### src/rtl/rose_ack_gen.sv
// Rise detector and delayed acknowledge generator: answers each sampled rise of
// signal_0 with a PULSE_W-cycle high on signal_1, DELAY sampling edges later.
// Optional rise statistics counter enabled by defining ROSE_ACK_STATS_EN.
module rose_ack_gen #(
  parameter int DELAY   = 2,
  parameter int PULSE_W = 1
) (
  input  logic       clk,
  input  logic       rst,
  input  logic       en,
  input  logic       signal_0,
  output logic       signal_1,
  output logic       rise_det,
  output logic [3:0] inflight,
  output logic [7:0] rise_cnt
);

  localparam logic [3:0] PULSE_LOAD = 4'(PULSE_W);
  localparam logic [3:0] INFL_MAX   = 4'(DELAY);

  logic       s0_q;
  logic       rise;
  logic       flag_exit;
  logic [3:0] pulse_cnt_q;
  logic [3:0] pulse_cnt_d;
  logic [3:0] inflight_d;

  assign rise = en && signal_0 && !s0_q;

  // The last delay stage is the pulse counter load itself, so only DELAY-1
  // flag registers are needed ahead of it; DELAY=1 loads straight from the rise.
  generate
    if (DELAY == 1) begin : g_no_line
      assign flag_exit = rise;
    end else begin : g_line
      logic [DELAY-2:0] line_q;

      // NOTE: the delay line is a handful of flops, not a RAM, so it is reset
      // along with everything else; stale flags must never survive a reset.
      always_ff @(posedge clk) begin
        if (rst) begin
          line_q <= '0;
        end else begin
          line_q <= (line_q << 1) | (DELAY - 1)'(rise);
        end
      end

      assign flag_exit = line_q[DELAY-2];
    end
  endgenerate

  // NOTE: every signal written here gets a default first, so no path leaves it
  // unassigned and no latch is inferred.
  always_comb begin
    pulse_cnt_d = pulse_cnt_q;
    inflight_d  = inflight;
    if (flag_exit) begin
      pulse_cnt_d = PULSE_LOAD;
    end else if (pulse_cnt_q != 4'd0) begin
      pulse_cnt_d = pulse_cnt_q - 4'd1;
    end
    if (rise && !flag_exit && inflight != INFL_MAX) begin
      inflight_d = inflight + 4'd1;
    end else if (flag_exit && !rise && inflight != 4'd0) begin
      inflight_d = inflight - 4'd1;
    end
  end

  // NOTE: state is updated with non-blocking assignments so every register
  // samples the pre-edge values regardless of statement order.
  always_ff @(posedge clk) begin
    if (rst) begin
      s0_q        <= 1'b0;
      rise_det    <= 1'b0;
      pulse_cnt_q <= 4'd0;
      signal_1    <= 1'b0;
      inflight    <= 4'd0;
    end else begin
      s0_q        <= signal_0;
      rise_det    <= rise;
      pulse_cnt_q <= pulse_cnt_d;
      signal_1    <= (pulse_cnt_d != 4'd0);
      inflight    <= inflight_d;
    end
  end

`ifdef ROSE_ACK_STATS_EN
  logic [7:0] rise_cnt_q;

  always_ff @(posedge clk) begin
    if (rst) begin
      rise_cnt_q <= 8'd0;
    end else if (rise && rise_cnt_q != 8'hFF) begin
      rise_cnt_q <= rise_cnt_q + 8'd1;
    end
  end

  assign rise_cnt = rise_cnt_q;
`else
  assign rise_cnt = 8'd0;
`endif

endmodule

### config.mk
export PLATFORM = ihp-sg13g2
export DESIGN_NAME = rose_ack_gen
export DESIGN_NICKNAME = d
export VERILOG_FILES = /design/src/rtl/rose_ack_gen.sv
export SDC_FILE = /design/constraint.sdc
export NUM_CORES = 1
export LEC_CHECK = 0
export ABC_AREA = 1
export BUFFER_PORTS_ARGS = -buffer_cell sg13g2_buf_2
export CORE_MARGIN = 25
export CORE_UTILIZATION = 25
export DETAILED_ROUTE_END_ITERATION = 10
export SLEW_MARGIN = 15
export SYNTH_ARGS = -nofsm -noshare
export SYNTH_HDL_FRONTEND = slang
export SYNTH_SLANG_ARGS = --single-unit
### constraint.sdc
create_clock -name clk -period 1.2 [get_ports clk]
set_input_delay 0.06 -clock clk [delete_from_list [all_inputs] [get_ports clk]]
set_output_delay 0.06 -clock clk [all_outputs]
set_load 0.02 [all_outputs]
==> flow_metrics.tcl, run 1 <==
set metrics [dict create \
    status "finished clean" \
    drt_iter0_markers 25 \
    hold_viol 0 \
    crit_top_cell "o21ai_1" \
    slowest_stage "dfrbpq_1" \
    start_util_pct 27.2 \
    rows 17 \
    place_hpwl_mm 1.67 \
    fin_crit_sh_pct 86.1 \
    synth_common_cells "11 x dfrbpq_1, 9 x inv_1, 8 x buf_1, 8 x nand2_2" \
    grt_max_degree 9 \
    max_cap_violations 0 \
    finalWorstSetupSlack_ns 0.167 \
    tightest_slew_ns 0.168 \
    slew_headroom_pct 93.3 \
    wl_metal2_mm 1.04 \
    finalMaxSlewViolations 0 \
    wl_metal4_um 28 \
    grt_pass1_vias 553 \
    dp_cells 101 \
    cts_max_path_buffers 2 \
    root_buffer "buf_2" \
    cp.arrival_ns 1.10 \
    pre_cts_ws_ns 0.192 \
    comb_power_share_pct 28.4 \
    ys.flop_type "dfrbpq_1" \
    power.total_mw 1.05 \
    place_area_um2 1340 \
    irDropWorstVdd_uv 4190 \
    power_frac_seq_pct 58.8 \
    internal-power_uw 762 \
    fin_util_pct 31.3 \
    syn-mean-instance-area_um2 14.4 \
    power.density_nw_per_um2 766 \
    drc 0 \
    end_kind "flip-flop" \
    ant_nets 0 \
    cp_max_fo 7 \
    num_antenna_cells 0 \
    setup_viol 0 \
    crit_type "flip-flop to flip-flop" \
    tns_ns 0 \
    rrSetupSlack_ns 0.17 \
    p_sw_share_pct 27.5 \
    yosys.area.top_type "dfrbpq_1" \
    path_clk_slew_ns 0.07 \
    dr_wl_metal3_um 975 \
    grt_overflow 0 \
    crit_chain "nor3_2 -> inv_2 -> o21ai_1 -> nand2_2 -> o21ai_1 -> a21oi_2" \
    grt_setup_unrepaired "no" \
    antenna_found_initial 0 \
    tritoncts "done" \
    yosysTopAreaCellShare_pct 45.2 \
    numCtsBuffers 3 \
    cts_sinks 11 \
    hold_path_class "primary input to flip-flop" \
    power_leakage_nw 189 \
    synth_cell_types 24 \
    fanout_violations 0 \
    p_clk_share_pct 12.8 \
    globalplace.congestion 0.513 \
    path_delay_family "compound AO/OA/AOI/OAI gates" \
    ioPinCount 18 \
    h-tree-depth 1 \
    fin_hold_ws_ns 0.0561 \
    ys_warn_count 1 \
    slowest_delay_ns 0.24 \
    insertion_delay_ns 0.17 \
    ctsResizeCount 0 \
    fmax_mhz 968 \
    p_sw_uw 289 \
    post-route-min-period_ns 1.03 \
    core_um2 4380 \
    num_vias 534 \
    seq_area_frac_synth_pct 45.2 \
    yosysMostFrequentCell "dfrbpq_1" \
    via_per_inst 5.09 \
    wirelength_mm 2.05 \
    grt_pass1_wl_mm 3.34 \
    portBuffers 9 \
    holdBufCountCts 0 \
    stdcell_area_um2 1370 \
    cts_setup_buffers 0 \
    first_pass_iters 4 \
    ys_ff_latch 11 \
    finalNetCount 110 \
    tap_cells 0 \
    wl_per_cell_um 19.5 \
    die_w_um 119 \
    netlist_instances 83 \
    synth_area_um2 1190 \
    die_y_um 119 \
    critical_path_buf_inv_count 1 \
    startpoint_type "flip-flop" \
    area_growth_syn_to_layout_pct 15.1 \
    drive_above_1_share_pct 25.7 \
    final-instance-count-excl-fill 105 \
    die_area_um2 14200 \
    clock-skew-final_ns 0.00338 \
    critPathRequiredTime_ns 1.26 \
    synth_area_leaders "dfrbpq_1 45%, nand2_2 7.3%, buf_1 4.9%" \
    track_usage_pct 2.20 \
]
==> layout by cell type (no fill, tap or decap) <==
cell / count
buf_2: 12
dfrbpq_1: 11
tiehi: 11
inv_1: 10
nand2_2: 8
tielo: 8
o21ai_1: 6
nor2_1: 6
nand3_1: 6
a21oi_1: 5
nand2_1: 4
xnor2_1: 3
nor3_2: 2
nor2_2: 2
a21oi_2: 2
xor2_1: 1
inv_2: 1
nand3b_1: 1
or2_1: 1
nand4_1: 1
and2_1: 1
nor3_1: 1
nand2b_1: 1
nor2b_1: 1
==> worst paths after layout <==
kind,startpoint,end,depth (start not counted)
max reg2reg,inflight[0],inflight[3],6
max,inflight[0],inflight[3],6
min reg2reg,s0_q,rise_det,1
min,signal_0,s0_q,2
==> layer usage <==
layer	vias to the layer above	track usage (%)	part of all wire (%)
Metal2	234	5.48	51
Metal4	0	0	1.4
Metal5	-	0	0
Metal3	9	3.53	48
Metal1	291	-	-
==> registers in the layout, summed over array words and instances (netlist names) <==
signal       count
inflight         4
pulse_cnt_q      4
rise_det         1
s0_q             1
signal_1         1
==> power by group through the flow <==
| stage | registers (mW) | clock network (mW) | logic [mW] |
|---|---|---|---|
| final | 0.618 | 0.135 | 0.298 |
| after global routing | 0.622 | 0.157 | 0.333 |
| after CTS | 0.618 | 0.142 | 0.295 |
| after detailed placement | 0.629 | 0 | 0.290 |
| after global placement | 0.627 | 0 | 0.284 |
| after floorplan | 0.640 | 0 | 0.219 |
==> cell families after synthesis <==
group | Yosys count | synth area share, %
xor gates and xnor gates | 4 | 4.87
buffers and inverters | 18 | 9.59
and+or+nand+nor | 35 | 28.3
other | 2 | 1.22
AOI/OAI and AO/OA | 13 | 10.8
DFF | 11 | 45.2
==> cell type report <==
class	instances	area (um2)
clock buffer	3	27.2
clock inverter	1	5.44
fill	311	3010
inverter	10	56.2
multi-input combinational	52	524
sequential	11	539
tie	19	138
timing repair buffer	9	81.6
No activity file was read; power rests on OpenSTA's default activity.
==> inputs of run 2 (changes only) <==
--- a/config.mk
+++ b/config.mk
@@ -7,9 +7,10 @@
 export LEC_CHECK = 0
 export ABC_AREA = 1
 export BUFFER_PORTS_ARGS = -buffer_cell sg13g2_buf_2
-export CORE_MARGIN = 25
-export CORE_UTILIZATION = 25
+export CORE_AREA = 25 25 88 91
 export DETAILED_ROUTE_END_ITERATION = 10
+export DIE_AREA = 0 0 113 116
+export GPL_TIMING_DRIVEN = 0
 export SLEW_MARGIN = 15
 export SYNTH_ARGS = -nofsm -noshare
 export SYNTH_HDL_FRONTEND = slang
==> run 2 against run 1 <==
Net effect:
- sequential share of layout area is 1.6 points lower
- via count is 0.94% lower
- sequential power hardly changed
- critical path depth stayed put
- fmax is 0.92% lower
- final cell count is 7.6% higher
- routed wire length is 0.98% lower
- hold slack worse by 0.012 ns
- worst setup slack worse by 0.0096 ns
- register-to-register slack hardly changed
- combinational power is 2% higher
- die area is 7.5% lower
- critical endpoint is now inflight[0]
- highest routed layer unchanged
==> flow_metrics.tcl, run 2 (synthesis gave the netlist of run 1 again) <==
set metrics [dict create \
    track_usage_pct 2.31 \
    drc 0 \
    min_from "signal_0" \
    power.total_mw 1.06 \
    crit_type "flip-flop to flip-flop" \
    cp.depth 6 \
    final-instance-count-excl-fill 113 \
    drive_above_1_share_pct 23.9 \
    start_util_pct 29.7 \
    startpoint_type "flip-flop" \
    fin_util_pct 35.7 \
    ctsResizeCount 0 \
    clock-skew-final_ns 0.000545 \
    tns_ns 0 \
    num_vias 529 \
    ant_nets 0 \
    power.density_nw_per_um2 740 \
    num_antenna_cells 0 \
    crit_top_cell "o21ai_1" \
    path_delay_family "compound AO/OA/AOI/OAI gates" \
    critPathRequiredTime_ns 1.26 \
    root_buffer "buf_2" \
    grt_pass1_wl_mm 3.26 \
    dp_cells 109 \
    cp_max_fo 7 \
    final_cell_mix "12 x buf_2, 11 x dfrbpq_1, 11 x tiehi" \
    fanout_violations 0 \
    die_area_um2 13100 \
    hold_viol 0 \
    setup_viol 0 \
    post-route-min-period_ns 1.04 \
    cp.arrival_ns 1.10 \
    rrSetupSlack_ns 0.16 \
    pre_cts_ws_ns 0.183 \
    tritoncts "done" \
    hold_path_class "primary input to flip-flop" \
    rows 17 \
    largestRegisters "inflight (4), pulse_cnt_q (4)" \
    crit_chain "nor3_2 -> inv_2 -> o21ai_1 -> nand2_2 -> o21ai_1 -> a21oi_1" \
    core_um2 4010 \
    place_area_um2 1400 \
    first_pass_iters 4 \
    grt_pass1_vias 560 \
    end_kind "flip-flop" \
    slew_headroom_pct 93.0 \
    grt_overflow 0 \
    slowest_stage "dfrbpq_1" \
    irDropWorstVdd_uv 2690 \
    holdBufCountCts 0 \
    finalNetCount 118 \
    antenna_found_initial 0 \
    wirelength_mm 2.03 \
    power_leakage_nw 163 \
    finalWorstSetupSlack_ns 0.157 \
    via_per_inst 4.68 \
    wl_per_cell_um 17.9 \
    grt_max_degree 9 \
    ioPinCount 18 \
    r2r-end "inflight[0]" \
    tap_cells 0 \
    tightest_slew_ns 0.175 \
    die_w_um 113 \
    cts_max_path_buffers 2 \
    final_common_cell "buf_2" \
    globalplace.congestion 0.476 \
    fin_hold_ws_ns 0.0437 \
    area_growth_syn_to_layout_pct 19.9 \
    h-tree-depth 1 \
    worstSetupStartpoint "inflight[0]" \
    critical_path_buf_inv_count 1 \
    numCtsBuffers 3 \
    insertion_delay_ns 0.17 \
    stdcell_area_um2 1430 \
    place_hpwl_mm 1.65 \
    status "finished clean" \
    path_clk_slew_ns 0.07 \
    finalMaxSlewViolations 0 \
    die_y_um 116 \
    crit-reg2reg-launch "inflight[0]" \
    grt_setup_unrepaired "no" \
    slowest_delay_ns 0.25 \
    fmax_mhz 959 \
    ff2ff_path_depth 6 \
    drt_iter0_markers 26 \
    cts_setup_buffers 0 \
    cts_sinks 11 \
    portBuffers 9 \
    fin_crit_sh_pct 86.9 \
    max_cap_violations 0 \
    critPathCapture "inflight[0]" \
]
==> run 2: worst min-delay path by stage <==
| stage | end | slack, ns | cells past startpoint |
|---|---|---|---|
| global route | s0_q | 0.03 | 2 |
| global placement | s0_q | 0.23 | 2 |
| CTS | s0_q | 0.04 | 2 |
| floorplan | inflight[1] | 0.11 | 1 |
| detailed placement | s0_q | 0.23 | 2 |
| finish | s0_q | 0.04 | 2 |
==> run 2: area by class of cell <==
cell class	instances	area, um2
plain buffers	8	58.1
flip-flops and latches	11	539
tie cells	19	138
inverters	10	56.2
repair buffers	9	81.6
fillers	279	2580
clock inverters	1	5.44
multi-input cells	52	524
clock buffers	3	27.2
==> run 2: where the power goes <==
part           total, mW  internal (mW)  switching, mW
Clock              0.137         0.0527         0.0841
Combinational      0.303          0.125          0.178
Sequential         0.618          0.588         0.0309
==> run 2: metal layers <==
| layer | wire [um] | track usage (%) |
|---|---|---|
| Metal2 | 1200 | 6.50 |
| Metal3 | 803 | 3.08 |
| Metal4 | 24 | 0 |
| Metal5 | 0 | 0 |
==> inputs of run 3 (changes only) <==
--- a/config.mk
+++ b/config.mk
@@ -5,9 +5,10 @@
 export SDC_FILE = /design/constraint.sdc
 export NUM_CORES = 1
 export LEC_CHECK = 0
-export ABC_AREA = 1
+export ABC_AREA = 0
 export BUFFER_PORTS_ARGS = -buffer_cell sg13g2_buf_2
 export CORE_AREA = 25 25 88 91
+export CTS_BUF_LIST = sg13g2_buf_16
 export DETAILED_ROUTE_END_ITERATION = 10
 export DIE_AREA = 0 0 113 116
 export GPL_TIMING_DRIVEN = 0
==> run 3 against run 2 <==
Net effect:
- worst setup slack improved by 0.0063 ns
- first-iteration DRC count rose by 31%
- global-route usage is 0.30 points higher
- hold slack improved by 0.057 ns
- count of clock-buffer cells in the layout unchanged
- via count is 1.7% lower
- final cell count shrank 6.2%
- clock skew rose by 0.00058 ns
- die area unchanged
- critical path type unchanged
- sequential share of layout area is 1.6 points lower
- utilization rose by 1.6 points
==> flow_metrics.tcl, run 3 <==
set metrics [dict create \
    status "finished clean" \
    hold_path_class "primary input to flip-flop" \
    tritoncts "done" \
    place_area_um2 1350 \
    ff2ff_path_depth 6 \
    wl_per_cell_um 20.9 \
    clock-skew-final_ns 0.00112 \
    irDropWorstVdd_uv 1220 \
    grt_pass1_vias 536 \
    numCtsBuffers 3 \
    track_usage_pct 2.61 \
    area_growth_syn_to_layout_pct 32.7 \
    crit_chain "nand3b_1 -> buf_4 -> buf_1 -> or3_1 -> nor4_2 -> nand2b_1" \
    cp_max_fo 8 \
    startpoint_type "flip-flop" \
    synth_area_leaders "dfrbpq_1 48%, nor3_1 5.6%, buf_1 5.2%" \
    tap_cells 0 \
    globalplace.congestion 0.516 \
    fin_crit_sh_pct 86.4 \
    power_frac_seq_pct 48.6 \
    cts_sinks 11 \
    die_y_um 116 \
    post-route-min-period_ns 1.04 \
    grt_max_degree 9 \
    fillerInstances 265 \
    fmax_mhz 965 \
    syn-mean-instance-area_um2 15.4 \
    crit-reg2reg-launch "s0_q" \
    tightest_slew_ns 0.179 \
    rows 17 \
    first_pass_iters 4 \
    synth_area_um2 1130 \
    p_sw_share_pct 14.9 \
    final_cell_mix "11 x buf_1, 11 x dfrbpq_1, 11 x tiehi" \
    min_from "signal_0" \
    slew_headroom_pct 92.8 \
    drive_above_1_share_pct 16.0 \
    internal-power_uw 894 \
    slowest_stage "or3_1" \
    r2r-end "inflight[3]" \
    p_sw_uw 157 \
    comb_power_share_pct 5.7 \
    die_w_um 113 \
    netlist_instances 73 \
    max_cap_violations 0 \
    hold_viol 0 \
    synth_common_cells "11 x dfrbpq_1, 8 x buf_1, 7 x nor3_1, 6 x a21oi_1" \
    h-tree-depth 1 \
    ys_warn_count 1 \
    synth_cell_types 25 \
    critPathRequiredTime_ns 1.20 \
    holdPathEnd "s0_q" \
    ioPinCount 18 \
    holdBufCountCts 0 \
    root_buffer "buf_16" \
    ys_ff_latch 11 \
    grt_overflow 0 \
    finalNetCount 111 \
    yosysTopAreaCellShare_pct 47.8 \
    yosysMostFrequentCell "dfrbpq_1" \
    drt_iter0_markers 34 \
    wirelength_mm 2.22 \
    finalWorstSetupSlack_ns 0.163 \
    num_antenna_cells 0 \
    end_kind "flip-flop" \
    cp.arrival_ns 1.04 \
    fanout_violations 0 \
    portBuffers 9 \
    hold_path_depth 2 \
    stdcell_area_um2 1500 \
    ys.flop_type "dfrbpq_1" \
    start_util_pct 28.1 \
    cts_max_path_buffers 2 \
    p_clk_share_pct 45.7 \
    tns_ns 0 \
    setup_viol 0 \
    multiInputGateArea_um2 445 \
    place_hpwl_mm 1.84 \
    slowest_delay_ns 0.23 \
    fin_util_pct 37.3 \
    grt_setup_unrepaired "no" \
    power.density_nw_per_um2 703 \
    crit_type "flip-flop to flip-flop" \
    drc 0 \
    via_per_inst 4.91 \
    grt_pass1_wl_mm 3.64 \
    power.total_mw 1.05 \
    register_area_um2 539 \
    seq_area_frac_synth_pct 47.8 \
    rrSetupSlack_ns 0.16 \
    die_area_um2 13100 \
    cts_setup_buffers 0 \
    insertion_delay_ns 0.12 \
    power_leakage_nw 164 \
    critical_path_buf_inv_count 2 \
    pre_cts_ws_ns 0.164 \
    antenna_found_initial 0 \
    ctsResizeCount 0 \
    largestRegisters "inflight (4), pulse_cnt_q (4)" \
    yosys.area.top_type "dfrbpq_1" \
    core_um2 4010 \
    path_clk_slew_ns 0.02 \
    ant_nets 0 \
    path_delay_family "simple AND/OR/NAND/NOR gates" \
    num_vias 520 \
    finalMaxSlewViolations 0 \
]
run 3: worst max path at each step:
stage                        start           to  slack, ns  depth (start not counted)
after global routing          s0_q  inflight[3]       0.07                          6
after floorplan               s0_q  inflight[2]       0.37                          5
after CTS                     s0_q  inflight[3]       0.15                          6
final                         s0_q  inflight[3]       0.16                          6
after global placement        s0_q  inflight[2]       0.31                          5
after detailed placement  rise_det  inflight[1]       0.16                          6
run 3: power by group through the flow:
| stage | clock network (mW) | registers, mW | logic [mW] |
|---|---|---|---|
| 2_1_floorplan | 0 | 0.516 | 0.0401 |
| 3_3_place_gp | 0 | 0.514 | 0.0545 |
| 3_5_place_dp | 0 | 0.514 | 0.0582 |
| 4_1_cts | 0.488 | 0.511 | 0.0582 |
| 5_1_grt | 0.504 | 0.512 | 0.0680 |
| 6_report | 0.480 | 0.511 | 0.0604 |
run 3: kinds of logic (layout without fill, tap and decap cells):
kind of cell,count (synthesis),count (layout),share of synthesized area (%)
other,2,19,1.29
AOI/OAI and AO/OA,14,14,13.0
and+or+nand+nor,29,29,25.1
xor gates and xnor gates,1,1,1.29
buffers and inverters,16,32,11.4
DFF,11,11,47.8
run 3: per-layer routing:
| layer | track usage (%) | vias to the layer above | wire length (um) |
|---|---|---|---|
| Metal3 | 3.50 | 9 | 839 |
| Metal2 | 7.31 | 212 | 1360 |
| Metal1 | - | 299 | - |
| Metal4 | 0 | 0 | 18 |
| Metal5 | 0 | - | 0 |
run 3: area by class of cell:
| class | instances | area share (%) |
|---|---|---|
| plain buffers | 11 | 6.80 |
| clock buffers | 3 | 9.10 |
| clock inverters | 1 | 0.364 |
| inverters | 5 | 1.82 |
| multi-input cells | 44 | 29.7 |
| flip-flops and latches | 11 | 36.0 |
| tie cells | 19 | 9.22 |
| repair buffers | 12 | 6.92 |
run 3: per-stage QoR:
| stage | std cells | hold slack, ns |
|---|---|---|
| 2_1_floorplan | 90 | 0.150 |
| 3_3_place_gp | 99 | 0.222 |
| 3_5_place_dp | 102 | 0.225 |
| 4_1_cts | 106 | 0.0939 |
| 5_1_grt | 106 | 0.102 |
| 6_report | 106 | 0.101 |
run 3: worst register-to-register path, delay by kind of cell, from the launching register on:
| family | cells | stage delay [ns] |
|---|---|---|
| simple gates | 4 | 0.53 |
| buf+inv | 2 | 0.22 |
| flops | 1 | 0.16 |
